Note: the PDK is modified. The flow below ran on ASAP7 with modified .lib files, in which the cells' delays, pin capacitances and power were randomly rescaled. The results are therefore not those of the original ASAP7. The other PDK files (.lef, .gds, wire RC) are unchanged.

File: config.mk
export PLATFORM = asap7
export DESIGN_NAME = button_conditioner
export DESIGN_NICKNAME = d
export VERILOG_FILES = /design/src/rtl/button_conditioner.sv
export SDC_FILE = /design/constraint.sdc
export NUM_CORES = 1
export LEC_CHECK = 0
export ABC_CLOCK_PERIOD_IN_PS = 447
export BUFFER_PORTS_ARGS = -buffer_cell BUFx2_ASAP7_75t_R
export CAP_MARGIN = 20
export CORE_UTILIZATION = 60
export CORNER = TC
export DETAILED_ROUTE_END_ITERATION = 8
export MAX_ROUTING_LAYER = M5
export PLACE_DENSITY = 0.79
export REMOVE_ABC_BUFFERS = 1
export SYNTH_ARGS = -nofsm -noshare
export SYNTH_HDL_FRONTEND = slang
export SYNTH_SLANG_ARGS = --single-unit
export TC_NLDM_LIB_FILES = /design/modified/asap7sc7p5t_AO_RVT_TT_nldm_211120.lib /design/modified/asap7sc7p5t_INVBUF_RVT_TT_nldm_220122.lib /design/modified/asap7sc7p5t_OA_RVT_TT_nldm_211120.lib /design/modified/asap7sc7p5t_SIMPLE_RVT_TT_nldm_211120.lib /design/modified/asap7sc7p5t_SEQ_RVT_TT_nldm_220123.lib
File: constraint.sdc
# times in ps, capacitances in fF
create_clock -name clk -period 447 [get_ports clk]
set_input_delay 22.35 -clock clk [delete_from_list [all_inputs] [get_ports clk]]
set_output_delay 22.35 -clock clk [all_outputs]
set_load 1 [all_outputs]
File: src/rtl/button_conditioner.sv
// Conditions six active-low board buttons into debounced levels and one-cycle press pulses.
// Define BTN_LONG_PRESS_EN to make the reset/test channels fire only after a long hold.
module button_conditioner #(
    parameter int DEBOUNCE_CYCLES   = 500000,
    parameter int LONG_PRESS_CYCLES = 250000000
) (
    input  logic       clk,
    input  logic       reset,
    input  logic       raw_salud,
    input  logic       raw_energia,
    input  logic       raw_hambre,
    input  logic       raw_diversion,
    input  logic       raw_reset,
    input  logic       raw_test,
    output logic       btn_salud,
    output logic       btn_energia,
    output logic       btn_hambre,
    output logic       btn_diversion,
    output logic       btn_reset,
    output logic       btn_test,
    output logic [5:0] btn_held
);

    localparam int NUM_CH = 6;
    localparam int DW     = $clog2(DEBOUNCE_CYCLES + 1);
`ifdef BTN_LONG_PRESS_EN
    localparam int EDGE_CH = 4;
    localparam int HW      = $clog2(LONG_PRESS_CYCLES + 1);

    typedef enum logic [1:0] {IDLE, HOLDING, FIRED} hold_state_t;
`else
    localparam int EDGE_CH = NUM_CH;
`endif

    if (DEBOUNCE_CYCLES < 1 || LONG_PRESS_CYCLES < 1) begin : g_param_check
        $error("button_conditioner: cycle parameters must be at least 1");
    end

    logic [NUM_CH-1:0] raw_vec;
    logic [NUM_CH-1:0] pressed_raw;
    logic [NUM_CH-1:0] sync1_reg;
    logic [NUM_CH-1:0] sync2_reg;
    logic [NUM_CH-1:0] deb_reg;
    logic [NUM_CH-1:0] pulse;

    assign raw_vec     = {raw_test, raw_reset, raw_diversion, raw_hambre, raw_energia, raw_salud};
    // Inverting ahead of the first flop is equivalent to inverting after the
    // chain, and lets every flop reset to 0 meaning "released".
    assign pressed_raw = ~raw_vec;

    always_ff @(posedge clk) begin
        if (reset) begin
            sync1_reg <= '0;
            sync2_reg <= '0;
        end else begin
            sync1_reg <= pressed_raw;
            sync2_reg <= sync1_reg;
        end
    end

    genvar gi;
    generate
        for (gi = 0; gi < NUM_CH; gi++) begin : g_debounce
            logic [DW-1:0] cnt_reg;
            logic [DW-1:0] cnt_inc;

            assign cnt_inc = cnt_reg + DW'(1);

            // Accept the new level on the cycle the mismatch count hits the limit.
            always_ff @(posedge clk) begin
                if (reset) begin
                    cnt_reg    <= '0;
                    deb_reg[gi] <= 1'b0;
                end else if (sync2_reg[gi] == deb_reg[gi]) begin
                    cnt_reg <= '0;
                end else if (cnt_inc == DW'(DEBOUNCE_CYCLES)) begin
                    cnt_reg    <= '0;
                    deb_reg[gi] <= sync2_reg[gi];
                end else begin
                    cnt_reg <= cnt_inc;
                end
            end
        end

        for (gi = 0; gi < EDGE_CH; gi++) begin : g_edge
            logic deb_prev_reg;
            logic pulse_reg;

            always_ff @(posedge clk) begin
                if (reset) begin
                    deb_prev_reg <= 1'b0;
                    pulse_reg    <= 1'b0;
                end else begin
                    deb_prev_reg <= deb_reg[gi];
                    pulse_reg    <= deb_reg[gi] & ~deb_prev_reg;
                end
            end

            assign pulse[gi] = pulse_reg;
        end

`ifdef BTN_LONG_PRESS_EN
        for (gi = EDGE_CH; gi < NUM_CH; gi++) begin : g_long
            hold_state_t   state_reg;
            hold_state_t   state_next;
            logic [HW-1:0] hold_cnt_reg;
            logic [HW-1:0] hold_cnt_next;
            logic          fire;

            always_ff @(posedge clk) begin
                if (reset) begin
                    state_reg    <= IDLE;
                    hold_cnt_reg <= '0;
                end else begin
                    state_reg    <= state_next;
                    hold_cnt_reg <= hold_cnt_next;
                end
            end

            always_comb begin
                state_next    = state_reg;
                hold_cnt_next = hold_cnt_reg;
                fire          = 1'b0;

                // Counter saturates at the limit so a long hold never repeats.
                if (!deb_reg[gi]) begin
                    hold_cnt_next = '0;
                end else if (hold_cnt_reg != HW'(LONG_PRESS_CYCLES)) begin
                    hold_cnt_next = hold_cnt_reg + HW'(1);
                end

                case (state_reg)
                    IDLE: begin
                        if (deb_reg[gi]) begin
                            state_next = HOLDING;
                        end
                    end
                    HOLDING: begin
                        if (hold_cnt_reg == HW'(LONG_PRESS_CYCLES)) begin
                            fire       = 1'b1;
                            state_next = FIRED;
                        end else if (!deb_reg[gi]) begin
                            state_next = IDLE;
                        end
                    end
                    FIRED: begin
                        if (!deb_reg[gi]) begin
                            state_next = IDLE;
                        end
                    end
                    default: state_next = IDLE;
                endcase
            end

            assign pulse[gi] = fire;
        end
`endif
    endgenerate

    assign btn_salud     = pulse[0];
    assign btn_energia   = pulse[1];
    assign btn_hambre    = pulse[2];
    assign btn_diversion = pulse[3];
    assign btn_reset     = pulse[4];
    assign btn_test      = pulse[5];
    assign btn_held      = deb_reg;

endmodule

File: asap7_excerpts/config.mk
# From asap7/config.mk (excerpt)
# The design's config.mk overrides what is set with ?=.
export DONT_USE_CELLS          = *x1p*_ASAP7* *xp*_ASAP7*
export DONT_USE_CELLS          += SDF* ICG*
export MIN_ROUTING_LAYER       ?= M2
export MIN_CLK_ROUTING_LAYER   ?= M4
export MAX_ROUTING_LAYER       ?= M7
File: asap7_excerpts/tech.lef
# From asap7/lef/asap7_tech_1x_201209.lef (excerpt)
LAYER M1
  TYPE ROUTING ;
  DIRECTION VERTICAL ;
  PITCH 0.036 ;
  WIDTH 0.018 ;
END M1
LAYER M2
  TYPE ROUTING ;
  DIRECTION HORIZONTAL ;
  WIDTH 0.018 ;
  PITCH 0.045 0.036 ;
END M2
LAYER M3
  TYPE ROUTING ;
  DIRECTION VERTICAL ;
  PITCH 0.036 ;
  WIDTH 0.018 ;
END M3
LAYER M4
  TYPE ROUTING ;
  DIRECTION HORIZONTAL ;
  PITCH 0.048 ;
  WIDTH 0.024 ;
END M4
LAYER M5
  TYPE ROUTING ;
  DIRECTION VERTICAL ;
  PITCH 0.048 ;
  WIDTH 0.024 ;
END M5
LAYER M6
  TYPE ROUTING ;
  DIRECTION HORIZONTAL ;
  PITCH 0.064 ;
  WIDTH 0.032 ;
END M6
LAYER M7
  TYPE ROUTING ;
  DIRECTION VERTICAL ;
  PITCH 0.064 ;
  WIDTH 0.032 ;
  TYPE ROUTING ;
  DIRECTION VERTICAL ;
END M7
# From asap7/lef/asap7sc7p5t_28_R_1x_220121a.lef (excerpt)
SITE asap7sc7p5t
  CLASS CORE ;
  SIZE 0.054 BY 0.270 ;
END asap7sc7p5t
File: asap7_excerpts/setRC.tcl
# From asap7/setRC.tcl (excerpt)
# Resistance in kohm and capacitance in fF, per um of wire. Final timing uses extracted values instead.
set_layer_rc -layer M2 -resistance 4.62311E-02 -capacitance 1.84542E-01
set_layer_rc -layer M3 -resistance 3.63251E-02 -capacitance 1.53955E-01
set_layer_rc -layer M4 -resistance 2.03083E-02 -capacitance 1.89434E-01
set_layer_rc -layer M5 -resistance 1.93005E-02 -capacitance 1.71593E-01
set_layer_rc -layer M6 -resistance 1.18619E-02 -capacitance 1.76146E-01
set_layer_rc -layer M7 -resistance 1.25311E-02 -capacitance 1.47030E-01
set_wire_rc -signal -resistance 3.23151E-02 -capacitance 1.73323E-01
set_wire_rc -clock -resistance 5.13971E-02 -capacitance 1.44549E-01
File: asap7_excerpts/modified/cells.lib
/* Modified .lib (not the original ASAP7 values) */
/* An excerpt, not the whole library; the values are the modified ones that the flow read. Cells:
   for some kinds of gate, the type with the most total area after synthesis (run 1). Some cells of
   the worst setup path after synthesis (run 1) are included. Delay tables are given for some arcs
   of that path, cut to the rows and columns near its slews and loads. Where several tables fit an
   arc's edges, the slowest sets its delay; tables that set no delay on this path are left out. The
   other tables are samples, cut to their first index points. Units and nominal conditions, the same
   in each file, are given once. Everything else is left out. */
/* /design/modified/asap7sc7p5t_AO_RVT_TT_nldm_211120.lib (modified) */
library (asap7sc7p5t_AO_RVT_TT_nldm_211120) {
  delay_model : table_lookup;
  capacitive_load_unit (1,ff);
  leakage_power_unit : "1pW";
  time_unit : "1ps";
  voltage_unit : "1V";
  input_threshold_pct_fall : 50;
  input_threshold_pct_rise : 50;
  nom_voltage : 0.7;
  output_threshold_pct_fall : 50;
  output_threshold_pct_rise : 50;
  slew_lower_threshold_pct_fall : 10;
  slew_lower_threshold_pct_rise : 10;
  slew_upper_threshold_pct_fall : 90;
  slew_upper_threshold_pct_rise : 90;
  lu_table_template (delay_template_7x7_x1) {
    variable_1 : input_net_transition;
    variable_2 : total_output_net_capacitance;
  }
  cell (AO21x1_ASAP7_75t_R) {
    area : 0.08748;
    leakage_power () {
      value : 61.8798;
    }
    pin (Y) {
      direction : output;
      function : "(A1 * A2) + (B)";
      timing () {
        related_pin : "A1";
        timing_sense : positive_unate;
        timing_type : combinational;
        cell_rise (delay_template_7x7_x1) {
          index_1 ("5, 10, 20");
          index_2 ("0.72, 1.44, 2.88");
          values ( \
            "16.8285, 20.1315, 26.1334", \
            "17.9467, 21.2481, 27.2445", \
            "20.0007, 23.3056, 29.3142" \
          );
        }
      }
    }
    pin (A1) {
      direction : input;
      capacitance : 0.522663;
      rise_capacitance : 0.522663;
      fall_capacitance : 0.51463;
    }
    pin (A2) {
      direction : input;
      capacitance : 0.535819;
      rise_capacitance : 0.535819;
      fall_capacitance : 0.535433;
    }
    pin (B) {
      direction : input;
      capacitance : 0.536493;
      rise_capacitance : 0.530639;
      fall_capacitance : 0.536493;
    }
  }
}
/* /design/modified/asap7sc7p5t_INVBUF_RVT_TT_nldm_220122.lib (modified) */
library (asap7sc7p5t_INVBUF_RVT_TT_nldm_211120) {
  lu_table_template (delay_template_7x7_x1) {
    variable_1 : input_net_transition;
    variable_2 : total_output_net_capacitance;
  }
  cell (BUFx2_ASAP7_75t_R) {
    area : 0.0729;
    leakage_power () {
      value : 88.6769;
    }
    pin (Y) {
      direction : output;
      function : "A";
      timing () {
        related_pin : "A";
        timing_sense : positive_unate;
        timing_type : combinational;
        cell_fall (delay_template_7x7_x1) {
          index_1 ("10, 20");
          index_2 ("2.88, 5.76");
          values ( \
            "29.0309, 35.6101", \
            "33.5239, 40.0194" \
          );
        }
      }
    }
    pin (A) {
      direction : input;
      capacitance : 0.523593;
      rise_capacitance : 0.523593;
      fall_capacitance : 0.523545;
    }
  }
  cell (INVx1_ASAP7_75t_R) {
    area : 0.04374;
    leakage_power () {
      value : 38.8807;
    }
    pin (Y) {
      direction : output;
      function : "!A";
      timing () {
        related_pin : "A";
        timing_sense : negative_unate;
        timing_type : combinational;
        cell_rise (delay_template_7x7_x1) {
          index_1 ("5, 10, 20");
          index_2 ("0.72, 1.44, 2.88");
          values ( \
            "6.28551, 8.95554, 14.1737", \
            "7.91642, 10.5705, 15.7547", \
            "10.5498, 13.8944, 19.2598" \
          );
        }
      }
    }
    pin (A) {
      direction : input;
      capacitance : 0.570334;
      rise_capacitance : 0.570334;
      fall_capacitance : 0.570075;
    }
  }
}
/* /design/modified/asap7sc7p5t_OA_RVT_TT_nldm_211120.lib (modified) */
library (asap7sc7p5t_OA_RVT_TT_nldm_211120) {
  lu_table_template (delay_template_7x7_x1) {
    variable_1 : input_net_transition;
    variable_2 : total_output_net_capacitance;
  }
  cell (OAI21x1_ASAP7_75t_R) {
    area : 0.11664;
    leakage_power () {
      value : 68.6416;
    }
    pin (Y) {
      direction : output;
      function : "(!A1 * !A2) + (!B)";
      timing () {
        related_pin : "A1";
        timing_sense : negative_unate;
        timing_type : combinational;
        cell_rise (delay_template_7x7_x1) {
          index_1 ("5, 10, 20");
          index_2 ("0.72, 1.44, 2.88");
          values ( \
            "13.2244, 16.8722, 24.1116", \
            "15.1662, 18.8506, 26.1357", \
            "19.1939, 23.0694, 30.3799" \
          );
        }
      }
    }
    pin (A1) {
      direction : input;
      capacitance : 1.12352;
      rise_capacitance : 1.12352;
      fall_capacitance : 1.10802;
    }
    pin (A2) {
      direction : input;
      capacitance : 0.962022;
      rise_capacitance : 0.962022;
      fall_capacitance : 0.961946;
    }
    pin (B) {
      direction : input;
      capacitance : 1.2632;
      rise_capacitance : 1.26104;
      fall_capacitance : 1.2632;
    }
  }
}
/* /design/modified/asap7sc7p5t_SIMPLE_RVT_TT_nldm_211120.lib (modified) */
library (asap7sc7p5t_SIMPLE_RVT_TT_nldm_211120) {
  lu_table_template (delay_template_7x7_x1) {
    variable_1 : input_net_transition;
    variable_2 : total_output_net_capacitance;
  }
  power_lut_template (power_template_7x7_x1) {
    variable_1 : input_transition_time;
    variable_2 : total_output_net_capacitance;
  }
  cell (AND3x1_ASAP7_75t_R) {
    area : 0.08748;
    leakage_power () {
      value : 62.4712;
    }
    pin (Y) {
      direction : output;
      function : "(A * B * C)";
      internal_power () {
        related_pin : "C";
        rise_power (power_template_7x7_x1) {
          index_1 ("5, 10, 20");
          index_2 ("0.72, 1.44, 2.88");
          values ( \
            "0.0942268, 0.0983371, 0.102755", \
            "0.0911282, 0.0950502, 0.0994945", \
            "0.0865602, 0.0901185, 0.0923262" \
          );
        }
      }
    }
    pin (A) {
      direction : input;
      capacitance : 0.566165;
      rise_capacitance : 0.565538;
      fall_capacitance : 0.566165;
    }
    pin (B) {
      direction : input;
      capacitance : 0.530894;
      rise_capacitance : 0.530894;
      fall_capacitance : 0.519457;
    }
    pin (C) {
      direction : input;
      capacitance : 0.530198;
      rise_capacitance : 0.530198;
      fall_capacitance : 0.517706;
    }
  }
  cell (AND5x1_ASAP7_75t_R) {
    area : 0.11664;
    pin (Y) {
      direction : output;
      function : "(A * B * C * D * E)";
      timing () {
        related_pin : "C";
        timing_sense : positive_unate;
        timing_type : combinational;
        cell_rise (delay_template_7x7_x1) {
          index_1 ("10, 20, 40");
          index_2 ("5.76, 11.52");
          values ( \
            "54.135, 75.3209", \
            "55.8821, 77.0641", \
            "59.127, 80.329" \
          );
        }
      }
    }
    pin (A) {
      direction : input;
      capacitance : 0.494836;
      rise_capacitance : 0.493001;
      fall_capacitance : 0.494836;
    }
    pin (B) {
      direction : input;
      capacitance : 0.448956;
      rise_capacitance : 0.448956;
      fall_capacitance : 0.438701;
    }
    pin (C) {
      direction : input;
      capacitance : 0.448065;
      rise_capacitance : 0.448065;
      fall_capacitance : 0.436691;
    }
    pin (D) {
      direction : input;
      capacitance : 0.449446;
      rise_capacitance : 0.449446;
      fall_capacitance : 0.437056;
    }
    pin (E) {
      direction : input;
      capacitance : 0.484823;
      rise_capacitance : 0.484823;
      fall_capacitance : 0.47147;
    }
  }
  cell (MAJx2_ASAP7_75t_R) {
    area : 0.13122;
    leakage_power () {
      value : 159.279;
    }
    pin (Y) {
      direction : output;
      function : "(A * B) + (A * C) + (B * C)";
      timing () {
        related_pin : "A";
        timing_sense : positive_unate;
        timing_type : combinational;
        cell_rise (delay_template_7x7_x1) {
          index_1 ("5, 10, 20");
          index_2 ("1.44, 2.88");
          values ( \
            "20.4981, 24.1354", \
            "21.8934, 25.5235", \
            "24.9531, 28.569" \
          );
        }
      }
    }
    pin (A) {
      direction : input;
      capacitance : 0.460166;
      rise_capacitance : 0.459886;
      fall_capacitance : 0.460166;
    }
    pin (B) {
      direction : input;
      capacitance : 0.868337;
      rise_capacitance : 0.861453;
      fall_capacitance : 0.868337;
    }
    pin (C) {
      direction : input;
      capacitance : 0.738438;
      rise_capacitance : 0.738438;
      fall_capacitance : 0.737797;
    }
  }
  cell (NAND2x1_ASAP7_75t_R) {
    area : 0.08748;
    leakage_power () {
      value : 61.1278;
    }
    pin (Y) {
      direction : output;
      function : "(!A) + (!B)";
      timing () {
        related_pin : "A";
        timing_sense : negative_unate;
        timing_type : combinational;
        cell_rise (delay_template_7x7_x1) {
          index_1 ("5, 10, 20");
          index_2 ("0.72, 1.44");
          values ( \
            "8.61299, 11.0733", \
            "10.0368, 12.5778", \
            "13.0731, 15.5662" \
          );
        }
      }
    }
    pin (A) {
      direction : input;
      capacitance : 0.752539;
      rise_capacitance : 0.752539;
      fall_capacitance : 0.725018;
    }
    pin (B) {
      direction : input;
      capacitance : 0.752652;
      rise_capacitance : 0.751521;
      fall_capacitance : 0.752652;
    }
  }
  cell (NOR2x1_ASAP7_75t_R) {
    area : 0.08748;
    leakage_power () {
      value : 46.7758;
    }
    pin (Y) {
      direction : output;
      function : "(!A * !B)";
    }
    pin (A) {
      direction : input;
      capacitance : 1.12152;
      rise_capacitance : 1.07939;
      fall_capacitance : 1.12152;
    }
    pin (B) {
      direction : input;
      capacitance : 1.13924;
      rise_capacitance : 1.13924;
      fall_capacitance : 1.13648;
    }
  }
  cell (NOR3x1_ASAP7_75t_R) {
    area : 0.16038;
    pin (Y) {
      direction : output;
      function : "(!A * !B * !C)";
      timing () {
        related_pin : "C";
        timing_sense : negative_unate;
        timing_type : combinational;
        cell_fall (delay_template_7x7_x1) {
          index_1 ("20, 40");
          index_2 ("2.88, 5.76, 11.52");
          values ( \
            "26.3558, 36.7502, 57.0309", \
            "34.0713, 44.5165, 64.7366" \
          );
        }
      }
    }
    pin (A) {
      direction : input;
      capacitance : 1.47374;
      rise_capacitance : 1.47374;
      fall_capacitance : 1.47029;
    }
    pin (B) {
      direction : input;
      capacitance : 1.4316;
      rise_capacitance : 1.37421;
      fall_capacitance : 1.4316;
    }
    pin (C) {
      direction : input;
      capacitance : 1.38342;
      rise_capacitance : 1.31998;
      fall_capacitance : 1.38342;
    }
  }
  cell (OR3x1_ASAP7_75t_R) {
    area : 0.08748;
    leakage_power () {
      value : 92.8593;
    }
    pin (Y) {
      direction : output;
      function : "(A) + (B) + (C)";
      internal_power () {
        related_pin : "C";
        rise_power (power_template_7x7_x1) {
          index_1 ("5, 10");
          index_2 ("0.72, 1.44, 2.88");
          values ( \
            "0.060857, 0.0634032, 0.0656", \
            "0.0586132, 0.0611121, 0.0637075" \
          );
        }
      }
    }
    pin (A) {
      direction : input;
      capacitance : 0.496868;
      rise_capacitance : 0.496868;
      fall_capacitance : 0.495106;
    }
    pin (B) {
      direction : input;
      capacitance : 0.464572;
      rise_capacitance : 0.455064;
      fall_capacitance : 0.464572;
    }
    pin (C) {
      direction : input;
      capacitance : 0.464812;
      rise_capacitance : 0.454417;
      fall_capacitance : 0.464812;
    }
  }
  cell (OR4x1_ASAP7_75t_R) {
    area : 0.10206;
    pin (Y) {
      direction : output;
      function : "(A) + (B) + (C) + (D)";
      timing () {
        related_pin : "A";
        timing_sense : positive_unate;
        timing_type : combinational;
        cell_fall (delay_template_7x7_x1) {
          index_1 ("20, 40");
          index_2 ("0.72, 1.44");
          values ( \
            "29.9922, 33.4998", \
            "34.9222, 38.405" \
          );
        }
      }
    }
    pin (A) {
      direction : input;
      capacitance : 0.500787;
      rise_capacitance : 0.500787;
      fall_capacitance : 0.497698;
    }
    pin (B) {
      direction : input;
      capacitance : 0.463558;
      rise_capacitance : 0.454502;
      fall_capacitance : 0.463558;
    }
    pin (C) {
      direction : input;
      capacitance : 0.460133;
      rise_capacitance : 0.451104;
      fall_capacitance : 0.460133;
    }
    pin (D) {
      direction : input;
      capacitance : 0.476475;
      rise_capacitance : 0.466025;
      fall_capacitance : 0.476475;
    }
  }
  cell (XNOR2x2_ASAP7_75t_R) {
    area : 0.16038;
    pin (Y) {
      direction : output;
      function : "(A * B) + (!A * !B)";
      timing () {
        related_pin : "B";
        timing_sense : negative_unate;
        timing_type : combinational;
        when : "!A";
        cell_rise (delay_template_7x7_x1) {
          index_1 ("10, 20, 40");
          index_2 ("1.44, 2.88, 5.76");
          values ( \
            "27.061, 30.0462, 35.5134", \
            "29.7772, 32.7849, 38.2534", \
            "34.2788, 37.2838, 42.75" \
          );
        }
      }
    }
    pin (A) {
      direction : input;
      capacitance : 1.06019;
      rise_capacitance : 1.05555;
      fall_capacitance : 1.06019;
    }
    pin (B) {
      direction : input;
      capacitance : 1.02498;
      rise_capacitance : 1.02498;
      fall_capacitance : 0.910989;
    }
  }
  cell (XOR2x2_ASAP7_75t_R) {
    area : 0.16038;
    leakage_power () {
      value : 205.794;
    }
    pin (Y) {
      direction : output;
      function : "(A * !B) + (!A * B)";
    }
    pin (A) {
      direction : input;
      capacitance : 1.00371;
      rise_capacitance : 0.91467;
      fall_capacitance : 1.00371;
    }
    pin (B) {
      direction : input;
      capacitance : 1.05951;
      rise_capacitance : 1.05951;
      fall_capacitance : 1.05113;
    }
  }
}
/* /design/modified/asap7sc7p5t_SEQ_RVT_TT_nldm_220123.lib (modified) */
library (asap7sc7p5t_SEQ_RVT_TT_nldm_220123) {
  lu_table_template (delay_template_7x7) {
    variable_1 : input_net_transition;
    variable_2 : total_output_net_capacitance;
  }
  power_lut_template (passive_power_template_7x1) {
    variable_1 : input_transition_time;
  }
  cell (DFFHQNx1_ASAP7_75t_R) {
    area : 0.2916;
    leakage_power () {
      value : 147.032;
    }
    pin (QN) {
      direction : output;
      function : "IQN";
      timing () {
        related_pin : "CLK";
        timing_sense : non_unate;
        timing_type : rising_edge;
        cell_fall (delay_template_7x7) {
          index_1 ("5, 10, 20");
          index_2 ("2.88, 5.76, 11.52");
          values ( \
            "43.6192, 52.8147, 68.0821", \
            "44.9055, 54.1013, 69.3649", \
            "47.3262, 56.5242, 71.7932" \
          );
        }
      }
    }
    pin (CLK) {
      direction : input;
      capacitance : 0.545946;
      rise_capacitance : 0.545637;
      fall_capacitance : 0.545946;
      internal_power () {
        when : "(!D * !QN)";
        fall_power (passive_power_template_7x1) {
          index_1 ("5, 10");
          values ( \
            "0.350041, 0.347947" \
          );
        }
      }
    }
    pin (D) {
      direction : input;
      capacitance : 0.642645;
      rise_capacitance : 0.642645;
      fall_capacitance : 0.639062;
    }
    ff (IQN,IQNN) {
      clocked_on : "CLK";
      next_state : "!D";
    }
  }
}
The following results are with the modified .lib, not the original.
==> After elaboration in Yosys (flattened, before gate mapping) <==
Cells that the tools add are included.
{ "word_totals": {"register_bits": 144, "in_bits": 8, "output_inout_bits": 12, "word_cells": 75} }
{ "op_classes": {"add_sub_neg": 6, "n_eq_ne": 12, "bitwise_logic": 19, "n_reduce_logical": 12} }
{ "op_table": {"columns": ["op", "count"], "rows": [
  ["19-bit by 1-bit adder with 19-bit output (second input constant)", 6],
  ["19-bit equality test (second input constant)", 6],
  ["3-bit OR reduction", 6],
  ["1-bit NOT", 12],
  ["2-bit AND reduction", 6],
  ["1-bit AND", 6],
  ["1-bit equality test", 6],
  ["6-bit NOT", 1]
]} }

==> Longest topological paths before layout <==
Gate-level depths: netlist (run 1).
{ "depth": {"ltp_word": 3, "ltp_mapped": 10, "ltp_nobuf": 7} }

==> Worst setup path after synthesis (run 1) <==
Ideal clock, no wire load.
{ "synth_timing": {"path_kind": "register -> register", "from": "register g_debounce[1].cnt_reg[0]", "to": "register g_debounce[1].cnt_reg[18]", "setup_ps": 3.9, "arrival_ps": 369.3, "required_time_ps": 443.1, "path_slack_ps": 73.8, "stages_incl_launch_ff": 10, "n_path_buf": 2, "synth_period_minus_slack_ps": 373.2, "cell_sequence": "DFFHQNx1 OR4x1 BUFx2 OR5x1 XNOR2x2 AND5x1 AND4x1 NOR3x1 BUFx3 AND2x2"} }
{ "synth_between": {"elab_chain_len": 3} }
{ "synth_lines": {"columns": ["element", "line_no", "source"], "rows": [
  ["start: declaration", "64", "logic [DW-1:0] cnt_reg;"],
  ["start signal: assignment", "80", "cnt_reg <= cnt_inc;"],
  ["19-bit by 1-bit adder with 19-bit output *", "67", "assign cnt_inc = cnt_reg + DW'(1);"],
  ["19-bit equality test", "76", "end else if (cnt_inc == DW'(DEBOUNCE_CYCLES)) begin"],
  ["3-bit OR reduction (no source line)", null, null]
]} }
Every way passes the cells marked *; elsewhere a longest branch is shown, timed or not.
A chain may end at the register's enable or synchronous reset.

==> Worst setup path in the final report (run 1) <==
{ "layout_timing": {"from": "register g_debounce[1].cnt_reg[0]", "to": "register g_debounce[1].cnt_reg[14]"} }
Same word-level chain as after synthesis.

==> Use of the excerpt's cells after synthesis (run 1) <==
{ "synth_cells_by_type": {"columns": ["cell", "count", "total_area_um2"], "rows": [
  ["DFFHQNx1", 144, 41.990],
  ["AND3x1", 65, 5.686],
  ["OR3x1", 55, 4.811],
  ["XOR2x2", 30, 4.811],
  ["NAND2x1", 52, 4.549],
  ["OAI21x1", 25, 2.916],
  ["NOR2x1", 32, 2.799],
  ["OR4x1", 27, 2.756],
  ["XNOR2x2", 17, 2.726],
  ["NOR3x1", 14, 2.245],
  ["INVx1", 38, 1.662],
  ["BUFx2", 11, 0.802],
  ["AO21x1", 6, 0.525],
  ["AND5x1", 2, 0.233],
  ["MAJx2", 1, 0.131],
  ["types not in the excerpt (18)", 124, 12.830],
  ["all cells", 643, 91.475]
]} }

==> Slew, load and delay along the worst setup path after synthesis (run 1) <==
Ideal clock, no wire load.
{ "synth_launch": {"path_kind": "register -> register", "launch_clk_at_ps": 0.0} }
{ "synth_path_arcs": {"columns": ["cell", "pins", "edge_in_out", "input_slew_ps", "output_load_fF", "cell_delay_ps"], "rows": [
  ["DFFHQNx1", "CLK -> QN", "rise -> fall", 0.0, 3.56, 44.5],
  ["OR4x1", "A -> Y", "fall -> fall", 29.0, 0.52, 31.3],
  ["BUFx2", "A -> Y", "fall -> fall", 11.0, 5.10, 34.5],
  ["OR5x1", "D -> Y", "fall -> fall", 26.9, 2.90, 52.4],
  ["XNOR2x2", "B -> Y", "fall -> rise", 27.3, 1.77, 32.1],
  ["AND5x1", "C -> Y", "rise -> rise", 13.0, 0.55, 35.5],
  ["AND4x1", "D -> Y", "rise -> rise", 13.8, 3.16, 39.1],
  ["NOR3x1", "C -> Y", "rise -> fall", 31.7, 4.12, 35.4],
  ["BUFx3", "A -> Y", "fall -> fall", 44.1, 5.02, 42.9],
  ["AND2x2", "A -> Y", "fall -> fall", 21.1, 0.64, 21.6]
]} }
{ "synth_path_end": {"arrival_ps": 369.3, "required_time_ps": 443.1, "path_slack_ps": 73.8} }

The following results are with the modified .lib, not the original.
==> results of run 1 <==
through the flow:
step / cells / setup slack (ps) / util [%] / hold slack, ps / cell area (um2)
after global placement: 737 / 56.8 / 63.1 / 39.9 / 94.3
after global routing: 794 / 26.9 / 67.6 / 10.6 / 101
after floorplan: 624 / 62.5 / - / 21.1 / 89.9
final: 794 / 40.5 / 67.6 / 9.19 / 101
after CTS: 794 / 41.6 / 67.6 / 7.48 / 101
after detailed placement: 737 / 49.8 / 63.1 / 40.1 / 94.3
kinds of logic (layout without fill, tap and decap cells):
| group | count (synthesis) | in the layout | share of synthesized area, % |
|---|---|---|---|
| simple gates | 341 | 341 | 35.6 |
| flops | 144 | 144 | 45.9 |
| buf+inv | 57 | 118 | 3.52 |
| compound gates | 53 | 53 | 6.63 |
| xor+xnor | 47 | 47 | 8.24 |
| fa+ha+maj | 1 | 1 | 0.143 |
worst max-delay path by stage:
stage	end	slack, ps	cells past startpoint	from
after floorplan	g_debounce[1].cnt_reg[14]	62	7	g_debounce[1].cnt_reg[0]
after global placement	g_debounce[0].cnt_reg[14]	57	7	g_debounce[0].cnt_reg[1]
after detailed placement	g_debounce[0].cnt_reg[14]	50	7	g_debounce[0].cnt_reg[0]
after CTS	g_debounce[0].cnt_reg[14]	42	7	g_debounce[0].cnt_reg[0]
after global routing	g_debounce[0].cnt_reg[14]	27	7	g_debounce[0].cnt_reg[0]
final	g_debounce[1].cnt_reg[14]	41	7	g_debounce[1].cnt_reg[0]
per-layer routing:
layer	vias up	wire, um
M7	-	0
M6	0	0
M5	0	24
M4	27	56
M3	150	656
M2	2964	534
M1	2320	-
critical path, delay by kind of cell (launching register included):
family	cells	cell delay (ps)
flops	1	51
xor+xnor	1	33
compound gates	1	80
simple gates	5	229
layout make-up:
class,instances,area [um2],share of cell area (%)
timing repair buffer,48,3.62,3.57
inverter,38,1.66,1.64
clock inverter,14,1.55,1.53
tap,90,2.62,2.59
multi-input combinational,442,46.3,45.7
sequential,144,42.0,41.5
clock buffer,18,3.47,3.43
power breakdown:
group	total [mW]	leakage, nW	internal [mW]	switching [mW]
Sequential	0.234	20.2	0.232	0.00174
Combinational	0.0125	38.1	0.00467	0.00779
Clock	0.271	4.57	0.0989	0.172
Total	0.517	62.8	0.336	0.181
cells in the mapped netlist, drive strengths merged:
library cell and instances:
AND2 46, AND3 66, AND4 6, AND5 3
AO21 6, AO221 1, AO33 1, AOI21 1
AOI211 1, AOI22 1, BUF 19, DFFHQN 144
INV 38, MAJ 1, NAND2 52, NAND3 2
NOR2 32, NOR3 15, OA21 6, OA211 11
OAI21 25, OR2 18, OR3 55, OR4 27
OR5 19, XNOR2 17, XOR2 30
timing repair:
action / in CTS / in global routing
hold endpoints to repair: 18 / 0
hold buffers: 25 / 0
endpoints found under the setup margin: 0 / 0
==> flow_summary.json, run 1 <==
{
  "reg2reg_from": "g_debounce[1].cnt_reg[0]",
  "largest_reg_flops": 114,
  "use_m4_pct": 2.30,
  "cts_sinks": 144,
  "drtIter0Drc": 171,
  "final.period_utilization_pct": 90.9,
  "post_detailed_route_wirelength_per_cell_um": 1.60,
  "reg_to_reg_slack_setup_ps": 41,
  "timing.slew.headroom_pct": 48.8,
  "ys_seq_elements": 144,
  "top_library_cells_by_usage_in_the_layout_fill_and_taps_aside": "DFFHQNx1 (144), AND3x1 (65), OR3x1 (55)",
  "detail_route.vias_per_cell": 6.88,
  "routed_wirelength_um": 1270,
  "first_pass_iters": 3,
  "synth.top_cells.by_area": "DFFHQNx1 (46%), AND3x1 (6.2%), OR3x1 (5.3%)",
  "irDropWorstVdd_v": 0.00233,
  "post_synth.cell_area_avg_um2": 0.142,
  "rr_worst_depth": 7,
  "number_of_library_cell_types_mapped_by_synthesis": 33,
  "finalHoldViolCount": 0,
  "m3_grt_util_pct": 16.1,
  "insertedDiodeCount": 0,
  "grt_setup_unrepaired": "no",
  "timing.hold.worst.start": "reset",
  "synth.yosys.seq_area_share_pct": 45.9,
  "clock.fmax_ghz": 2.46,
  "min_path_cells": 3,
  "clock_tree_from_tritoncts": "built",
  "worst-endpoint-required_ps": 545,
  "yosysTopAreaCellShare_pct": 45.9,
  "drc_violation_count_after_routing": 0,
  "grt_busiest_layer": "M2",
  "clock_pin_slew_on_the_worst_setup_and_hold_paths_ps": 22,
  "cp-start-kind": "register",
  "maxSlewViolCount": 0,
  "reg2reg_to": "g_debounce[1].cnt_reg[14]",
  "totalPowerFinal_mw": 0.517,
  "grt_first_pass_wirelength_um": 2180,
  "htree_num_levels": 4,
  "place_congestion": 0.617,
  "die_span_in_x_um": 14.3,
  "max_slew.worst_pin.slew_ps": 164,
  "synthToLayoutAreaGrowth_pct": 10.6,
  "std_cell_rows": 45,
  "hold_end": "sync2_reg[4]",
  "vias": 5461,
  "postCtsSetupRepairBufs": 0,
  "cpPeakStageDelay_ps": 80,
  "max-cap-violations": 0,
  "fin_tns_setup_ps": 0,
  "grt_start_max_net_pins": 22,
  "cts_root_buffer": "BUFx4",
  "syn_inst": 643,
  "crit_chain": "OR4x1 -> OR5x1 -> XNOR2x2 -> AND5x1 -> AND4x1 -> NOR3x1 -> OA211x2",
  "critPathCaptureType": "register",
  "final.min_clock_period_ps": 406,
  "number_of_buffers_inserted_during_clock_tree_synthesis": 17,
  "proportion_of_layout_cells_with_a_drive_suffix_above_1_pct": 30.4,
  "leakage_nw": 62.8,
  "hp-class": "in2reg",
  "grtUsageTotal_pct": 10.1,
  "arrival_ps": 504,
  "first_global_vias": 5255,
  "coreArea_um2": 150,
  "clkLatencyLatePin_ps": 108,
  "mappedNetlistArea_um2": 91.5,
  "yosys_warnings": 1,
  "clockBufferDepth": 2,
  "outcome": "complete, no violations",
  "grt_overflow": 0,
  "final.fill_count": 667,
  "dpl.hpwl_um": 875,
  "ctsResizeCount": 0,
  "finalSetupViolations": 0,
  "netlist.top_cell.by_area": "DFFHQNx1",
  "die_y_um": 14.3,
  "worstSetupPathType": "reg2reg",
  "critPathMaxFanout": 10,
  "ios": 20,
  "pwr_cell_area_mw_per_mm2": 5110,
  "final.setup_skew_ps": 7.44,
  "floorplan.die_area_um2": 206,
  "initial_utilization_pct": 61.2,
  "port_buffers": 19,
  "critical_path.slowest_cell": "OA211x2",
  "finish.net_count": 699,
  "antenna_violating_nets_post_route": 0,
  "layout.cells.most_common": "DFFHQNx1",
  "grt_use_m2_pct": 17.0
}
No activity file was read; power rests on OpenSTA's default activity.
==> inputs of run 2 (changes only) <==
--- a/config.mk
+++ b/config.mk
@@ -10,6 +10,7 @@
 export CAP_MARGIN = 20
 export CORE_UTILIZATION = 60
 export CORNER = TC
+export CTS_BUF_LIST = BUFx4_ASAP7_75t_R BUFx8_ASAP7_75t_R
 export DETAILED_ROUTE_END_ITERATION = 8
 export MAX_ROUTING_LAYER = M5
 export PLACE_DENSITY = 0.79
@@ -18,3 +19,4 @@
 export SYNTH_HDL_FRONTEND = slang
 export SYNTH_SLANG_ARGS = --single-unit
 export TC_NLDM_LIB_FILES = /design/modified/asap7sc7p5t_AO_RVT_TT_nldm_211120.lib /design/modified/asap7sc7p5t_INVBUF_RVT_TT_nldm_220122.lib /design/modified/asap7sc7p5t_OA_RVT_TT_nldm_211120.lib /design/modified/asap7sc7p5t_SIMPLE_RVT_TT_nldm_211120.lib /design/modified/asap7sc7p5t_SEQ_RVT_TT_nldm_220123.lib
+export TNS_END_PERCENT = 100
The following results are with the modified .lib, not the original.
==> flow_summary.json, run 2 (same netlist as run 1, synthesis figures left out) <==
{
  "outcome": "complete, no violations",
  "die_y_um": 14.3,
  "timing.slew.headroom_pct": 48.7,
  "antenna_violating_nets_post_route": 0,
  "insertedDiodeCount": 0,
  "first_pass_iters": 2,
  "first_global_vias": 5240,
  "worstSetupPathType": "reg2reg",
  "cts_sinks": 144,
  "proportion_of_layout_cells_with_a_drive_suffix_above_1_pct": 30.4,
  "std_cell_rows": 45,
  "arrival_ps": 497,
  "totalPowerFinal_mw": 0.493,
  "number_of_buffers_inserted_during_clock_tree_synthesis": 17,
  "initial_utilization_pct": 61.2,
  "port_buffers": 19,
  "grt_overflow": 0,
  "max-cap-violations": 0,
  "final.period_utilization_pct": 90.6,
  "layout.cells.most_common": "DFFHQNx1",
  "final.setup_skew_ps": 6.25,
  "fin_tns_setup_ps": 0,
  "max_slew.worst_pin.slew_ps": 164,
  "cp-start-kind": "register",
  "detail_route.vias_per_cell": 6.83,
  "highest_layer": "M5",
  "synthToLayoutAreaGrowth_pct": 10.1,
  "htree_num_levels": 4,
  "drc_violation_count_after_routing": 0,
  "largest_reg_flops": 114,
  "leakage_nw": 62.1,
  "finish.net_count": 699,
  "routed_wirelength_um": 1260,
  "hp-class": "in2reg",
  "maxSlewViolCount": 0,
  "coreArea_um2": 150,
  "critPathMaxFanout": 10,
  "final.min_clock_period_ps": 405,
  "grt_first_pass_wirelength_um": 2170,
  "die_span_in_x_um": 14.3,
  "place_congestion": 0.617,
  "clockBufferDepth": 2,
  "grt_setup_unrepaired": "no",
  "worst-endpoint-required_ps": 539,
  "grtUsageTotal_pct": 10.1,
  "drtIter0Drc": 183,
  "final.fill_count": 672,
  "clkLatencyLatePin_ps": 100,
  "clock.fmax_ghz": 2.47,
  "ctsResizeCount": 0,
  "post_detailed_route_wirelength_per_cell_um": 1.59,
  "finalSetupViolations": 0,
  "pwr_cell_area_mw_per_mm2": 4900,
  "whs_ps": 15.9,
  "ios": 20,
  "floorplan.die_area_um2": 206,
  "wl_m3_um": 650,
  "wl_m2_um": 534,
  "clock_pin_slew_on_the_worst_setup_and_hold_paths_ps": 24,
  "cts_root_buffer": "BUFx4",
  "top_library_cells_by_usage_in_the_layout_fill_and_taps_aside": "DFFHQNx1 (144), AND3x1 (65), OR3x1 (55)",
  "dpl.hpwl_um": 875,
  "m4WireLength_um": 51,
  "grt_start_max_net_pins": 22,
  "clock_tree_from_tritoncts": "built",
  "critPathCaptureType": "register",
  "finalHoldViolCount": 0,
  "irDropWorstVdd_v": 0.00217,
  "vias": 5425
}
run 2: critical path, stage by stage, from the launching register on:
cell,delay (ps)
DFFHQNx1,52
OR4x1,52
OR5x1,56
XNOR2x2,33
AND5x1,36
AND4x1,40
NOR3x1,44
OA211x2,79
run 2: per-layer routing:
metal	global-route usage, %	up-vias
M2	17.0	2937
M5	2.52	0
M7	-	-
M3	15.9	140
M4	2.23	27
M1	-	2321
M6	-	0
run 2: area by class of cell:
cell class	count	area [um2]	area share (%)
multi-input cells	442	46.3	45.9
flip-flops and latches	144	42.0	41.7
repair buffers	48	3.62	3.59
clock buffers	18	3.00	2.98
well taps	90	2.62	2.61
inverters	38	1.66	1.65
clock inverters	14	1.55	1.53
run 2: per-stage QoR:
step	worst slack, ps	area [um2]	utilization, %	instances
after floorplan	62.5	89.9	-	624
after global placement	56.8	94.3	63.1	737
after detailed placement	49.8	94.3	63.1	737
after CTS	44.1	101	67.3	794
after global routing	27.9	101	67.3	794
final	41.9	101	67.3	794
run 2: worst paths after layout:
path | from | cells after the start | end | slack, ps
worst min-delay path | reset | 3 | sync2_reg[4] | 16
worst min register to register | sync1_reg[1] | 1 | sync2_reg[1] | 36
worst max-delay path | g_debounce[1].cnt_reg[0] | 7 | g_debounce[1].cnt_reg[14] | 42
worst max register to register | g_debounce[1].cnt_reg[0] | 7 | g_debounce[1].cnt_reg[14] | 42
run 2: what timing repair did:
| item | CTS | global route |
|---|---|---|
| endpoints found under the hold margin | 11 | 0 |
| hold buffers | 25 | 0 |
| setup buffers | 0 | 0 |
run 2: power breakdown:
group / internal [mW] / total (mW) / switching, mW
Sequential: 0.232 / 0.234 / 0.00174
Clock: 0.0817 / 0.247 / 0.165
Combinational: 0.00467 / 0.0125 / 0.00778
Total: 0.318 / 0.493 / 0.175
==> inputs of run 3 (changes only) <==
--- a/config.mk
+++ b/config.mk
@@ -8,6 +8,7 @@
 export ABC_CLOCK_PERIOD_IN_PS = 447
 export BUFFER_PORTS_ARGS = -buffer_cell BUFx2_ASAP7_75t_R
 export CAP_MARGIN = 20
+export CORE_ASPECT_RATIO = 0.6
 export CORE_UTILIZATION = 60
 export CORNER = TC
 export CTS_BUF_LIST = BUFx4_ASAP7_75t_R BUFx8_ASAP7_75t_R
The following results are with the modified .lib, not the original.
==> flow_summary.json, run 3 (same netlist as run 1, synthesis figures left out) <==
{
  "m4WireLength_um": 94,
  "clock.fmax_ghz": 2.42,
  "max-cap-violations": 0,
  "outcome": "complete, no violations",
  "antenna_violating_nets_post_route": 0,
  "htree_num_levels": 4,
  "grt_start_max_net_pins": 19,
  "insertedDiodeCount": 0,
  "hp-class": "in2reg",
  "place_congestion": 0.618,
  "cts_sinks": 144,
  "cp-start-kind": "register",
  "post-place-cells": 718,
  "drc_violation_count_after_routing": 0,
  "grt_setup_unrepaired": "no",
  "worstSetupPathType": "reg2reg",
  "finish.net_count": 698,
  "max_slew.worst_pin.slew_ps": 108,
  "dpl.hpwl_um": 963,
  "clkLatencyLatePin_ps": 101,
  "detail_route.vias_per_cell": 7.24,
  "fin_tns_setup_ps": 0,
  "wl_m3_um": 605,
  "crit_chain": "OR5x1 -> OR4x1 -> OR3x1 -> XOR2x2 -> AND5x2 -> NOR3x2 -> OA211x2",
  "clockBufferDepth": 2,
  "layout.cells.most_common": "DFFHQNx1",
  "finish.cell_count_without_fillers": 773,
  "die_span_in_x_um": 17.9,
  "wl_m2_um": 604,
  "reg_to_reg_slack_setup_ps": 35,
  "finalSetupViolations": 0,
  "final.setup_skew_ps": 7.39,
  "ctsResizeCount": 0,
  "final_design_area_no_fill_um2": 99.7,
  "pwr_cell_area_mw_per_mm2": 4880,
  "rr_worst_depth": 7,
  "number_of_buffers_inserted_during_clock_tree_synthesis": 17,
  "initial_utilization_pct": 61.0,
  "min_path_cells": 5,
  "synthToLayoutAreaGrowth_pct": 9.02,
  "timing.slew.headroom_pct": 66.2,
  "top_library_cells_by_usage_in_the_layout_fill_and_taps_aside": "DFFHQNx1 (144), AND3x1 (65), OR3x1 (55)",
  "crit_family": "simple AND/OR/NAND/NOR gates",
  "timing.hold.worst.start": "raw_salud",
  "cts_root_buffer": "BUFx4",
  "first_pass_iters": 4,
  "routed_wirelength_um": 1330,
  "vias": 5597,
  "finalHoldViolCount": 0,
  "grt_first_pass_wirelength_um": 2280,
  "grt_overflow": 0,
  "port_buffers": 19,
  "hold_end": "sync1_reg[0]",
  "clock_pin_slew_on_the_worst_setup_and_hold_paths_ps": 24,
  "floorplan.die_area_um2": 207,
  "coreArea_um2": 150,
  "totalPowerFinal_mw": 0.487,
  "largest_reg_flops": 114,
  "final.period_utilization_pct": 92.3,
  "whs_ps": 2.75,
  "grtUsageTotal_pct": 10.5,
  "maxSlewViolCount": 0,
  "worst-endpoint-required_ps": 539,
  "reg2reg_to": "g_debounce[0].cnt_reg[14]",
  "critical_path.n_buffers_inverters": 0,
  "cpPeakStageDelay_ps": 71,
  "arrival_ps": 504,
  "critPathMaxFanout": 18,
  "post_detailed_route_wirelength_per_cell_um": 1.72,
  "irDropWorstVdd_v": 0.00263,
  "leakage_nw": 61.9,
  "proportion_of_layout_cells_with_a_drive_suffix_above_1_pct": 30.3,
  "std_cell_rows": 35,
  "ios": 20,
  "die_y_um": 11.6,
  "post_cts_hold_buffer_count": 20,
  "clock_tree_from_tritoncts": "built",
  "critPathCaptureType": "register",
  "drtIter0Drc": 120,
  "first_global_vias": 5233,
  "reg2reg_from": "g_debounce[0].cnt_reg[0]",
  "postCtsSetupRepairBufs": 0,
  "critical_path.slowest_cell": "OA211x2",
  "dpl_cell_area_um2": 93.8,
  "final.min_clock_period_ps": 412
}
-- run 3: final cells by class --
| type | instances | area [um2] |
|---|---|---|
| Fill cell | 692 | 50.3 |
| Sequential cell | 144 | 42.0 |
| Clock inverter | 11 | 0.962 |
| Multi-Input combinational cell | 442 | 46.3 |
| Inverter | 38 | 1.66 |
| Timing Repair Buffer | 47 | 3.50 |
| Clock buffer | 21 | 3.31 |
| Tap cell | 70 | 2.04 |
-- run 3: layer usage --
metal | global-route usage [%] | part of all wire (%) | vias up
M1 | - | - | 2318
M2 | 20.5 | 45 | 2990
M3 | 14.9 | 46 | 261
M4 | 2.18 | 7.1 | 28
M5 | 2.13 | 1.7 | 0
M6 | - | 0 | 0
M7 | - | 0 | -
-- run 3: worst register-to-register path: stages (launching register included) --
cell and delay [ps]:
DFFHQNx1 52, OR5x1 54, OR4x1 67, OR3x1 40, XOR2x2 35, AND5x2 44
NOR3x2 39, OA211x2 74
-- run 3: worst max-delay path by stage --
stage / slack, ps / startpoint / depth (start not counted) / endpoint
after floorplan: 62 / g_debounce[1].cnt_reg[0] / 7 / g_debounce[1].cnt_reg[14]
after global placement: 51 / g_debounce[0].cnt_reg[1] / 7 / g_debounce[0].cnt_reg[14]
after detailed placement: 41 / g_debounce[0].cnt_reg[1] / 7 / g_debounce[0].cnt_reg[14]
after CTS: 37 / g_debounce[0].cnt_reg[0] / 7 / g_debounce[0].cnt_reg[14]
after global routing: 22 / g_debounce[0].cnt_reg[0] / 7 / g_debounce[0].cnt_reg[14]
final: 35 / g_debounce[0].cnt_reg[0] / 7 / g_debounce[0].cnt_reg[14]
-- run 3: report_power, final --
part	internal, mW	switching [mW]
Clock	0.0844	0.156
Sequential	0.232	0.00177
Combinational	0.00454	0.00790
-- run 3: stage by stage --
| step | utilization, % | setup slack [ps] |
|---|---|---|
| after floorplan | - | 62.5 |
| after global placement | 62.5 | 51.2 |
| after detailed placement | 62.5 | 40.9 |
| after CTS | 66.3 | 36.5 |
| after global routing | 66.5 | 21.7 |
| final | 66.5 | 34.5 |
